===== src/rtl/reg_writeback.sv =====
// reg_writeback: writeback pipeline register with load extraction, misalign detection, forwarding hits and write counter.
module reg_writeback #(
    parameter int ADDR_W = 5,
    parameter int DATA_W = 32
) (
    input  logic              clk,
    input  logic              rst,
    input  logic              stall,
    input  logic              flush,
    input  logic              in_valid,
    input  logic              in_regwrite,
    input  logic [ADDR_W-1:0] in_dst,
    input  logic [1:0]        in_sel,
    input  logic [DATA_W-1:0] in_alu,
    input  logic [DATA_W-1:0] in_load,
    input  logic [DATA_W-1:0] in_link,
    input  logic [1:0]        in_size,
    input  logic              in_signed,
    input  logic [1:0]        in_off,
    input  logic [ADDR_W-1:0] fwd_ra,
    input  logic [ADDR_W-1:0] fwd_rb,
    output logic [ADDR_W-1:0] dirwrite,
    output logic [DATA_W-1:0] datawrite,
    output logic              memwrite,
    output logic              misalign,
    output logic              fwd_a_hit,
    output logic              fwd_b_hit,
    output logic [31:0]       wb_count
);
    logic [ADDR_W-1:0] dirwrite_q, dirwrite_d;
    logic [DATA_W-1:0] datawrite_q, datawrite_d;
    logic              memwrite_q, memwrite_d;
    logic              misalign_q, misalign_d;
    logic [31:0]       wb_count_q, wb_count_d;
    logic              take, is_load, mis, wen;
    logic [15:0]       half;
    logic [7:0]        byte_v;
    logic [DATA_W-1:0] load_ext, result;

    always_comb begin
        take     = in_valid && !stall && !flush;
        is_load  = in_sel == 2'b01;
        mis      = is_load && ((in_size == 2'b01) ? in_off[0]
                             : (in_size == 2'b10) ? 1'b0
                             : (in_off != 2'b00));
        half     = in_off[1] ? in_load[15:0] : in_load[31:16];
        byte_v   = (in_off == 2'd0) ? in_load[31:24]
                 : (in_off == 2'd1) ? in_load[23:16]
                 : (in_off == 2'd2) ? in_load[15:8] : in_load[7:0];
        load_ext = (in_size == 2'b01) ? {{(DATA_W-16){in_signed & half[15]}}, half}
                 : (in_size == 2'b10) ? {{(DATA_W-8){in_signed & byte_v[7]}}, byte_v}
                 : in_load;
        result   = is_load ? load_ext : (in_sel == 2'b10) ? in_link : in_alu;
        wen      = take && in_regwrite && (in_dst != '0) && !mis;
        // bubbles leave the last address/data visible on the write port
        dirwrite_d  = take ? in_dst : dirwrite_q;
        datawrite_d = take ? result : datawrite_q;
        memwrite_d  = wen;
        misalign_d  = take && mis;
        wb_count_d  = wb_count_q + 32'(wen);
    end

    always_ff @(posedge clk or posedge rst) begin
        if (rst) begin
            dirwrite_q  <= '0;
            datawrite_q <= '0;
            memwrite_q  <= 1'b0;
            misalign_q  <= 1'b0;
            wb_count_q  <= '0;
        end else begin
            dirwrite_q  <= dirwrite_d;
            datawrite_q <= datawrite_d;
            memwrite_q  <= memwrite_d;
            misalign_q  <= misalign_d;
            wb_count_q  <= wb_count_d;
        end
    end

    always_comb begin
        dirwrite  = dirwrite_q;
        datawrite = datawrite_q;
        memwrite  = memwrite_q;
        misalign  = misalign_q;
        wb_count  = wb_count_q;
        fwd_a_hit = memwrite_q && (dirwrite_q == fwd_ra);
        fwd_b_hit = memwrite_q && (dirwrite_q == fwd_rb);
    end
endmodule


===== config.mk =====
export PLATFORM = ihp-sg13g2
export DESIGN_NAME = reg_writeback
export DESIGN_NICKNAME = d
export VERILOG_FILES = /design/src/rtl/reg_writeback.sv
export SDC_FILE = /design/constraint.sdc
export NUM_CORES = 1
export LEC_CHECK = 0
export ABC_CLOCK_PERIOD_IN_PS = 2000
export BUFFER_PORTS_ARGS = -buffer_cell sg13g2_buf_1
export CAP_MARGIN = 20
export CELL_PAD_IN_SITES_DETAIL_PLACEMENT = 1
export CELL_PAD_IN_SITES_GLOBAL_PLACEMENT = 1
export CORE_ASPECT_RATIO = 0.9
export CORE_MARGIN = 22
export CORE_UTILIZATION = 39
export DETAILED_ROUTE_END_ITERATION = 12
export PLACE_DENSITY_LB_ADDON = 0.1
export RECOVER_POWER = 50
export SLEW_MARGIN = 0
export SYNTH_ARGS = -nofsm -noshare
export SYNTH_HDL_FRONTEND = slang
export SYNTH_SLANG_ARGS = --single-unit

===== constraint.sdc =====
create_clock -name clk -period 2 [get_ports clk]
set_input_delay 0.4 -clock clk [delete_from_list [all_inputs] [get_ports clk]]
set_output_delay 0.4 -clock clk [all_outputs]
set_load 0.01 [all_outputs]

-- Yosys cells after proc, flatten, opt, wreduce, memory -nomap -nowiden
Cells that the tools add are included.
- add/subtract/negate cells: 1
- reduce and logical (&&, ||, !) cells: 15
- multiplexer cells: 10
- equal/unequal tests: 8
- bitwise operators: 2
- operators with widths (kind ; count):
    2-to-1 mux 32 bit ; 4
    adder 32 x 1 -> 32 bit ; 1
    2-to-1 mux 8 bit ; 3
    2-to-1 mux 16 bit ; 1
    == test 5 bit ; 2
    logical AND 1 bit ; 9
    == test 2 x 1 -> 1 bit, second input constant ; 3
    == test 2 bit, second input constant ; 3
    nonzero test 5 bit ; 1
    zero test 1 bit ; 3
    AND 1 bit ; 2
    zero test 2 bit ; 1
    2-to-1 mux 1 bit ; 2
    nonzero test 2 bit ; 1
- word-level logic and storage cells: 41
- output and inout port bits: 73
- register bits: 71

-- Logic depth before layout (Yosys ltp)
Gate-level depths: netlist (run 1).
- depth in word-level cells: 8
- mapped depth: 9

-- Least setup slack after synthesis (run 1)
Ideal clock, no wire load.
- path kind: input to register
- start: input in_size[1]
- end: register wb_count_q[15], in the netlist wb_count[15]
- slack: 0.620 ns
- arrival: 1.256 ns
- stages on the path: 9
- buffers on the path: 4
- path through: buf_8 -> nor2b_2 -> buf_8 -> nor2_2 -> a221oi_1 -> buf_4 -> buf_16 -> nand4_1 -> xnor2_1
- cells in the longest elaborated chain, start to end: 7
- RTL lines (what ; line ; source):
    start, declared ; 17 ; input logic [1:0] in_size,
    == test 2 bit ; 44 ; : (in_size == 2'b10) ? 1'b0
    2-to-1 mux 1 bit ; 44 ;
    2-to-1 mux 1 bit * ; 43 ; mis = is_load && ((in_size == 2'b01) ? in_off[0]
    logical AND 1 bit * ; 43 ;
    zero test 1 bit * ; 54 ; wen = take && in_regwrite && (in_dst != '0) && !mis;
    logical AND 1 bit * ; 54 ;
    adder 32 x 1 -> 32 bit * ; 60 ; wb_count_d = wb_count_q + 32'(wen);
    named net wb_count_d[15] ; 34 ; logic [31:0] wb_count_q, wb_count_d;
    end signal, assigned ; 75 ; wb_count_q <= wb_count_d;
    end, declared ; 34 ;
Mark *: on every way through the listed nets, which the timed path passes. The rest lies on a longest branch.
A chain may end at the register's enable or synchronous reset.

-- Final worst setup path (run 1)
- start: register dirwrite_q[3], in the netlist dirwrite[3]
- end: output fwd_b_hit
- cells in the longest elaborated chain, start to end: 2
- RTL lines (what ; line ; source):
    start, declared ; 30 ; logic [ADDR_W-1:0] dirwrite_q, dirwrite_d;
    start signal, assigned ; 71 ; dirwrite_q <= dirwrite_d;
    == test 5 bit ; 86 ; fwd_b_hit = memwrite_q && (dirwrite_q == fwd_rb);
    logical AND 1 bit ; 86 ;
    end, declared ; 27 ; output logic fwd_b_hit,
Every way passes these cells.

==> qor.txt, run 1 <==
CP Capture Type - output pin
Setup ws final - 0.480 ns
First-pass GRT wire length - 35.2 mm
Synthesized Nets - 610
Seq cells post-synth - 71
Net switching power - 903 uW
Die height - 181 um
Row count - 36
Setup Buffers After CTS - 0
Initial DRC Count - 214
Leak pwr - 0.644 uW
Post-DP HPWL - 19.8 mm
Nets@finish - 839
Layout cell share with drive strength beyond 1 - 0.0346
GRT Total Usage - 0.0878
DR WL Metal3 - 12.3 mm
Most used standard cell by instance count after synthesis - dfrbpq_1
Hold crit path type - flop to flop
Relative slew slack - 0.864
Clock share of power - 0.382
Drc violations - 0
Worst slew pin tran - 0.341 ns
Number of H-tree levels - 4
RSZ-0062 raised after global routing - false
Synth top cells by count - dfrbpq_1 (71), nor2_1 (47), mux2_1 (36)
Die area - 35600 um^2
Vias - 4310
Highest fanout seen on the critical path - 4
Max cap viols - 0
Post-Synthesis Cells - 486
Dpl ws - 0.252 ns
Final Power - 4490 uW
Tmin final - 1.52 ns
Die Wd - 196 um
Comb power frac - 0.124
Critical Path AT - 1.12 ns
Peak supply drop - 5.19 mV
Core area - 20700 um^2
Area growth, synth to finish - 26.2%
Final WL - 23.5 mm
Sw Share - 0.201
Final ANT Viol Nets - 0
Metal4 WL - 317 um
Ant diodes - 0
Violated checks - fanout limit
Clock sink count - 71
Sequential share of power - 0.493
Post_cts resized - 0
Power density cells - 436 nW/um^2
Wire length on Metal2 - 10.9 mm
PortBufs - 196
TritonCTS clock tree - done
Slew Viols, Final - 0
Router iterations before antenna repair - 6
Prevailing post-synth register cell - dfrbpq_1
Syn Area/Cell - 16.8 um^2
Grt total ovfl - 0
Final hold vios - 0
DR vias/cell - 5.97
Count of final setup violators - 0
Final RePlAce weighted congestion - 0.615
Clock-pin slew on the worst setup and hold paths - 0.03 ns
Fill cell count - 1453
Synth top area cells - dfrbpq_1 (43%), mux2_1 (8.0%), xnor2_1 (5.9%)
Largest net degree at the start of global routing - 17
Dominant cell type by area after synthesis - dfrbpq_1
Max frequency - 658 MHz
Well-Tap Cells - 0
Root Buffer - buf_8
# hold bufs at CTS - 0
Synth Warn # - 1
Initial core utilization - 0.394
Post-synth top area share - 0.427
Util after Layout - 0.497
Crit path kind - flop to output pin
Max-fanout violation count - 1
Synth cell types - 34
Internal Power - 3590 uW
Vias in the first global route - 4828
Mapped Area - 8150 um^2
Inserted Clock Buffers - 17
Clock latency on the worst-skew pair - 0.29 ns
Sequential area share after synthesis - 0.427
Antenna violations before repair - 0
CTS max path bufs - 2
Status - finished with violations
Crit start category - flop
Setup TNS - 0 ns
Tcrit/Tclk final - 0.760
Boundary Pins - 197
Crit path required time - 1.60 ns
Skew final - 0.0116 ns
Drt wl/cell - 32.6 um
==> metrics by stage <==
| step | cell area (um^2) | hold slack, ns | cells |
|---|---|---|---|
| 6_report | 10300 | 0.282 | 722 |
| 5_1_grt | 10300 | 0.289 | 722 |
| 4_1_cts | 10300 | 0.286 | 722 |
| 3_5_place_dp | 9500 | 0.281 | 696 |
| 3_3_place_gp | 9500 | 0.280 | 696 |
| 2_1_floorplan | 8150 | 0.286 | 486 |
==> placed cells by master, fill, tap and decap left out <==
| master | synthesis | routed |
|---|---|---|
| dfrbpq_1 | 71 | 71 |
| a21o_1 | 12 | 12 |
| nand3_1 | 16 | 16 |
| mux4_1 | 1 | 1 |
| a21oi_2 | 2 | 2 |
| and4_1 | 8 | 8 |
| and2_1 | 14 | 14 |
| nor4_1 | 3 | 3 |
| nand2b_1 | 12 | 12 |
| nand2b_2 | 1 | 1 |
| or2_1 | 15 | 15 |
| buf_8 | 5 | 1 |
| a22oi_1 | 15 | 15 |
| nor2b_1 | 17 | 17 |
| xnor2_1 | 33 | 33 |
| buf_1 | 16 | 248 |
| a221oi_1 | 24 | 24 |
| xor2_1 | 9 | 9 |
| mux2_1 | 36 | 36 |
| nor2_2 | 4 | 3 |
| nor2b_2 | 1 | 1 |
| nand4_1 | 17 | 17 |
| nor2_1 | 47 | 48 |
| inv_1 | 4 | 13 |
| o21ai_1 | 24 | 24 |
| nand2_1 | 23 | 24 |
| nor3_1 | 2 | 2 |
| buf_2 | 12 | 1 |
| or3_1 | 8 | 8 |
| a21oi_1 | 21 | 21 |
| and3_1 | 6 | 6 |
| buf_16 | 1 | 16 |
==> power groups by stage <==
| stage | registers (uW) | logic (uW) | clock network [uW] |
|---|---|---|---|
| 2_1_floorplan | 2250 | 279 | 0 |
| 3_3_place_gp | 2230 | 554 | 0 |
| 3_5_place_dp | 2230 | 571 | 0 |
| 4_1_cts | 2220 | 572 | 1750 |
| 5_1_grt | 2230 | 624 | 1810 |
| 6_report | 2220 | 559 | 1720 |
==> flip-flops by register name, indices dropped and copies added (netlist names) <==
| signal | count |
|---|---|
| datawrite | 32 |
| wb_count | 32 |
| dirwrite | 5 |
| misalign | 1 |
| memwrite | 1 |
==> critical path, cell delays in order (launching register included) <==
cell	delay, ns
dfrbpq_1	0.22
xor2_1	0.13
nor4_1	0.21
and3_1	0.17
buf_1	0.10
==> kinds of logic (layout without fill, tap and decap cells) <==
family                    count (synthesis)  in the layout  share of synthesized area
DFF                                      71             71                      0.427
AOI/OAI and AO/OA                        98             98                      0.135
muxes                                    37             37                     0.0848
xor gates and xnor gates                 42             42                     0.0748
buffers and inverters                    43            279                     0.0592
and+or+nand+nor                         195            195                      0.220
==> final timing paths <==
kind,start,to,slack (ns),cells after the start
max,dirwrite[3]$_DFFE_PP0P_,fwd_b_hit,0.48,4
min in group asynchronous,rst,datawrite[16]$_DFFE_PP0P_,0.34,2
min reg2reg,wb_count[31]$_DFF_PP0_,wb_count[31]$_DFF_PP0_,0.28,1
max in group asynchronous,rst,datawrite[26]$_DFFE_PP0P_,1.05,5
min,wb_count[31]$_DFF_PP0_,wb_count[31]$_DFF_PP0_,0.28,1
max reg2reg,wb_count[8]$_DFF_PP0_,wb_count[28]$_DFF_PP0_,0.53,6
==> routing by layer <==
metal,global-route usage,part of all wire
Metal2,0.189,0.46
Metal3,0.164,0.52
Metal4,0,0.013
Metal5,0,0
==> layout make-up <==
type	instances	area, um^2	share of cell area
multi-input combinational	372	4190	0.407
sequential	71	3480	0.338
timing repair buffer	249	1810	0.176
clock buffer	17	749	0.0728
clock inverter	9	49.0	0.00476
inverter	4	21.8	0.00212
(Power assumes the default switching activity.)
==> run 2: changes to the inputs <==
- ABC_CLOCK_PERIOD_IN_PS: 2000 -> 1300
- CORE_UTILIZATION: 39 -> 35
- clock period: 2 -> 1.3 ns (I/O delays scaled with it)
==> run 2 against run 1 <==
  * The run still ends with fanout limit unresolved
  * Non-clock buffer count increased by 43
  * Final area increased by 5.2%
  * Setup slack got worse by 0.45 ns
  * Sequential cell count stayed put
  * Largest cell class unchanged
==> qor.txt, run 2 (same netlist as run 1, synthesis figures left out) <==
Most frequent cells in the layout - buf_1 (263), dfrbpq_1 (67), nor2_1 (48)
Core area - 23100 um^2
Crit path required time - 1.04 ns
Crit start category - flop
Vias in the first global route - 5082
First-pass GRT wire length - 37.2 mm
Max frequency - 785 MHz
Dpl ws - -0.133 ns
Critical-path top delay cell - dfrbpq_2
Tcrit/Tclk final - 0.980
Drt wl/cell - 33.0 um
Ant diodes - 0
Vias - 4480
Row count - 38
Router iterations before antenna repair - 4
Fill cell count - 1636
Worst Hold End - datawrite[17]$_DFFE_PP0P_
Final WL - 25.2 mm
Min Hold Slack - 0.156 ns
TritonCTS clock tree - done
Clock share of power - 0.376
FF-to-FF Start - wb_count[9]$_DFF_PP0_
Leak pwr - 0.760 uW
PortBufs - 196
Net switching power - 1420 uW
Area growth, synth to finish - 32.8%
# hold bufs at CTS - 0
Clock latency on the worst-skew pair - 0.30 ns
Initial core utilization - 0.353
Max cap viols - 0
Internal Power - 5570 uW
Largest net degree at the start of global routing - 17
Reg2reg setup slack - 0.09 ns
Grt total ovfl - 0
Slew Viols, Final - 0
Largest stage delay, worst path - 0.20 ns
Power density cells - 646 nW/um^2
DR vias/cell - 5.86
Final hold vios - 0
Skew final - 0.0105 ns
GRT Total Usage - 0.0868
Critical Path, Cell by Cell - xor2_1 > nor4_2 > and3_1 > buf_2
Hold depth - 3
Boundary Pins - 197
Max-fanout violation count - 1
Critical Path AT - 1.01 ns
Top delay family on crit path - simple AND/OR/NAND/NOR gates
Sequential share of power - 0.484
Crit path kind - flop to output pin
Highest fanout seen on the critical path - 4
Hold Path Origin - in_load[17]
Count of final setup violators - 0
Final RePlAce weighted congestion - 0.599
R2r worst-path depth - 6
Die area - 38700 um^2
Violated checks - fanout limit
Peak supply drop - 9.19 mV
Worst R2R End - wb_count[25]$_DFF_PP0_
Post-DP HPWL - 21.4 mm
Tmin final - 1.27 ns
Worst slew pin tran - 0.234 ns
Number of H-tree levels - 4
Comb power frac - 0.139
Setup ws final - 0.0264 ns
Clock-pin slew on the worst setup and hold paths - 0.03 ns
Well-Tap Cells - 0
Most common cell after layout, fill and taps aside - buf_1
RSZ-0062 raised after global routing - true
Die Wd - 205 um
Drc violations - 0
Initial DRC Count - 262
Antenna violations before repair - 0
CP Capture Type - output pin
Inserted Clock Buffers - 17
Sw Share - 0.203
Final Power - 7000 uW
CTS max path bufs - 2
Clock sink count - 71
CP bufs+invs - 1
Nets@finish - 882
Root Buffer - buf_8
Status - finished with violations
Hold crit path type - input port to flop
Layout cell share with drive strength beyond 1 - 0.0784
Final ANT Viol Nets - 0
Relative slew slack - 0.906
Die height - 189 um
[run 2: cell count changes in the layout (fill, tap and decap cells not counted), moves of 2 or more]
cell      previous run  this run
buf_1              248       263
buf_2                1        16
buf_8                1         9
buf_4                0         5
dfrbpq_1            71        67
dfrbpq_2             0         4
nor4_1               3         1
nor4_2               0         2
[run 2: metal layers]
metal / vias to the layer above / wire (um) / GRT usage / part of all wire
Metal1: 2344 / - / - / -
Metal2: 2105 / 12000 / 0.191 / 0.48
Metal3: 31 / 13000 / 0.159 / 0.51
Metal4: 0 / 234 / 0.000682 / 0.0093
Metal5: - / 0 / 0 / 0
[run 2: cell type report]
| cell class | count | area [um^2] | area share |
|---|---|---|---|
| inverters | 4 | 21.8 | 0.00201 |
| clock buffers | 17 | 749 | 0.0692 |
| clock inverters | 9 | 49.0 | 0.00452 |
| repair buffers | 292 | 2320 | 0.214 |
| flip-flops and latches | 71 | 3490 | 0.322 |
| multi-input cells | 372 | 4210 | 0.389 |
[run 2: worst register-to-register path: stages (launching register included)]
cell	delay (ns)
dfrbpq_1	0.18
and4_1	0.19
and4_1	0.17
and4_2	0.20
buf_8	0.10
nand4_1	0.13
xnor2_1	0.12
[run 2: worst max-delay path by stage]
stage	start	endpoint	slack, ns	depth (start not counted)
floorplan	in_size[1]	wb_count[15]$_DFF_PP0_	0.06	9
global placement	in_size[1]	wb_count[3]$_DFF_PP0_	-0.08	8
detailed placement	in_size[1]	wb_count[12]$_DFF_PP0_	-0.13	8
CTS	dirwrite[3]$_DFFE_PP0P_	fwd_a_hit	0.002	4
global route	dirwrite[3]$_DFFE_PP0P_	fwd_a_hit	-0.04	4
finish	dirwrite[3]$_DFFE_PP0P_	fwd_a_hit	0.03	4
[run 2: repair_timing]
| action | CTS | global route |
|---|---|---|
| endpoints found under the hold margin | 0 | 0 |
| endpoints found under the setup margin | 4 | 10 |
| setup buffers | 0 | 3 |
| pin swaps | 2 | 9 |
| gates resized for setup | 6 | 3 |
[run 2: power by group through the flow]
| stage | Clock, uW | Combinational, uW | Sequential, uW |
|---|---|---|---|
| 6_report | 2630 | 975 | 3390 |
| 3_3_place_gp | 0 | 957 | 3400 |
| 4_1_cts | 2660 | 988 | 3390 |
| 5_1_grt | 2760 | 1080 | 3410 |
| 3_5_place_dp | 0 | 980 | 3400 |
| 2_1_floorplan | 0 | 429 | 3450 |
[run 2: through the flow]
step / utilization / setup TNS [ns] / instances / instance area, um^2
3_3_place_gp: 0.433 / -2.45 / 736 / 10000
2_1_floorplan: - / 0 / 486 / 8160
4_1_cts: 0.469 / 0 / 762 / 10800
3_5_place_dp: 0.433 / -4.18 / 736 / 10000
5_1_grt: 0.469 / -0.0477 / 765 / 10800
6_report: 0.469 / 0 / 765 / 10800
==> run 3: changes to the inputs <==
- ABC_CLOCK_PERIOD_IN_PS: 1300 -> 1600
- CORE_UTILIZATION: 35 -> 43
- CTS_BUF_LIST: not set -> sg13g2_buf_8
- clock period: 1.3 -> 1.6 ns (I/O delays scaled with it)
==> run 3 against run 2 <==
  * The run still ends with fanout limit unresolved
  * Non-clock buffer count shrank 33
  * First-iteration DRC count is 16% lower
  * Global-route usage grew 0.92 points
  * Critical path depth rose by 2
  * Final area is 7.1% lower
  * Register-to-register slack gained 0.15 ns
  * Power decreased by 32%
  * Sequential power fell by 18%
  * Routed wire length is 5.8% lower
  * Clock skew shrank 0.0052 ns
  * Sequential cell count did not move
  * Sequential share of layout area rose by 2.4 points
==> qor.txt, run 3 (same netlist as run 1, synthesis figures left out) <==
Status - finished with violations
Violated checks - fanout limit
FF-to-FF Start - wb_count[6]$_DFF_PP0_
Number of H-tree levels - 4
Clock sink count - 71
First-pass GRT wire length - 35.4 mm
Router iterations before antenna repair - 6
Antenna violations before repair - 0
Slew Viols, Final - 0
Critical Path, Cell by Cell - and4_1 > and4_1 > and4_1 > buf_2 > nand4_1 > xnor2_1
Boundary Pins - 197
Max-fanout violation count - 1
Top Usage Layer GRT - Metal2
Setup TNS - 0 ns
Die height - 175 um
Largest stage delay, worst path - 0.23 ns
Crit path required time - 1.70 ns
DP Cell Count - 706
Row count - 34
Comb power frac - 0.149
Die area - 33000 um^2
Drc violations - 0
Setup ws final - 0.237 ns
Inserted Clock Buffers - 17
Clock share of power - 0.273
Grt total ovfl - 0
Critical Path AT - 1.47 ns
Peak supply drop - 6.09 mV
Vias - 4431
Initial DRC Count - 219
Setup Buffers After CTS - 0
Global Route Metal3 Usage - 0.168
Tcrit/Tclk final - 0.852
Vias in the first global route - 4803
Final ANT Viol Nets - 0
DR vias/cell - 6.05
Net switching power - 1020 uW
Metal4 usage - 0.000949
Relative slew slack - 0.869
Cell mode on critical path - and4_1
Post_cts resized - 0
Power density cells - 476 nW/um^2
Die Wd - 189 um
Hold Path Origin - wb_count[31]$_DFF_PP0_
Well-Tap Cells - 0
Dpl ws - 0.0151 ns
Root Buffer - buf_8
GRT Total Usage - 0.0960
Sequential share of power - 0.578
Count of final setup violators - 0
Worst slew pin tran - 0.327 ns
Most frequent cells in the layout - buf_1 (245), dfrbpq_1 (71), nor2_1 (48)
Post-DP HPWL - 20.2 mm
Most common cell after layout, fill and taps aside - buf_1
Nets@finish - 849
Leak pwr - 0.518 uW
Skew final - 0.00526 ns
Clock-pin slew on the worst setup and hold paths - 0.03 ns
Final RePlAce weighted congestion - 0.613
PortBufs - 196
Top delay family on crit path - simple AND/OR/NAND/NOR gates
Crit start category - flop
Clock latency on the worst-skew pair - 0.22 ns
Hold crit path type - flop to flop
Reg2reg setup slack - 0.24 ns
Metal2 Use GR - 0.221
Tmin final - 1.36 ns
CP Launch Point - wb_count[6]$_DFF_PP0_
Core area - 18600 um^2
Highest fanout seen on the critical path - 8
TritonCTS clock tree - done
RSZ-0062 raised after global routing - false
Area growth, synth to finish - 23.3%
Final Power - 4790 uW
Crit path kind - flop to flop
Max frequency - 733 MHz
Layout cell share with drive strength beyond 1 - 0.0519
CTS max path bufs - 2
Critical-path top delay cell - dfrbpq_1
Util after Layout - 0.540
Ant diodes - 0
Max cap viols - 0
Final WL - 23.8 mm
Largest net degree at the start of global routing - 17
Drt wl/cell - 32.5 um
CP Capture Type - flop
Count of non-filler cells in the finished layout - 732
Final hold vios - 0
CP bufs+invs - 1
Initial core utilization - 0.438
Internal Power - 3770 uW
# hold bufs at CTS - 0
Sw Share - 0.212
==> run 3: cell type report <==
| cell class | count | area (um^2) |
|---|---|---|
| flip-flops and latches | 71 | 3480 |
| clock inverters | 9 | 49.0 |
| fillers | 1303 | 8570 |
| clock buffers | 17 | 401 |
| inverters | 4 | 21.8 |
| repair buffers | 259 | 1920 |
| multi-input cells | 372 | 4190 |
==> run 3: power by group through the flow <==
stage / combinational, uW / sequential (uW) / clock, uW
finish: 713 / 2770 / 1310
global route: 792 / 2790 / 1390
CTS: 727 / 2770 / 1330
detailed placement: 726 / 2790 / 0
global placement: 704 / 2780 / 0
floorplan: 349 / 2810 / 0
==> run 3: through the flow <==
stage                     hold slack (ns)  cell area, um^2
after floorplan                     0.286             8160
after global routing                0.265            10100
after CTS                           0.267            10100
final                               0.278            10100
after detailed placement            0.274             9620
after global placement              0.269             9620
==> run 3: worst paths after layout <==
kind | end | depth (start not counted)
setup / recovery | wb_count[24]$_DFF_PP0_ | 6
max in group asynchronous | datawrite[13]$_DFFE_PP0P_ | 4
hold / removal | wb_count[31]$_DFF_PP0_ | 1
setup reg to reg | wb_count[24]$_DFF_PP0_ | 6
min in group asynchronous | datawrite[19]$_DFFE_PP0P_ | 2
hold reg to reg | wb_count[31]$_DFF_PP0_ | 1
==> run 3: layer usage <==
metal / wire [um] / up-vias / share of wire
Metal4: 309 / 0 / 0.013
Metal1: - / 2275 / -
Metal2: 11400 / 2099 / 0.48
Metal3: 12000 / 57 / 0.51
Metal5: 0 / - / 0
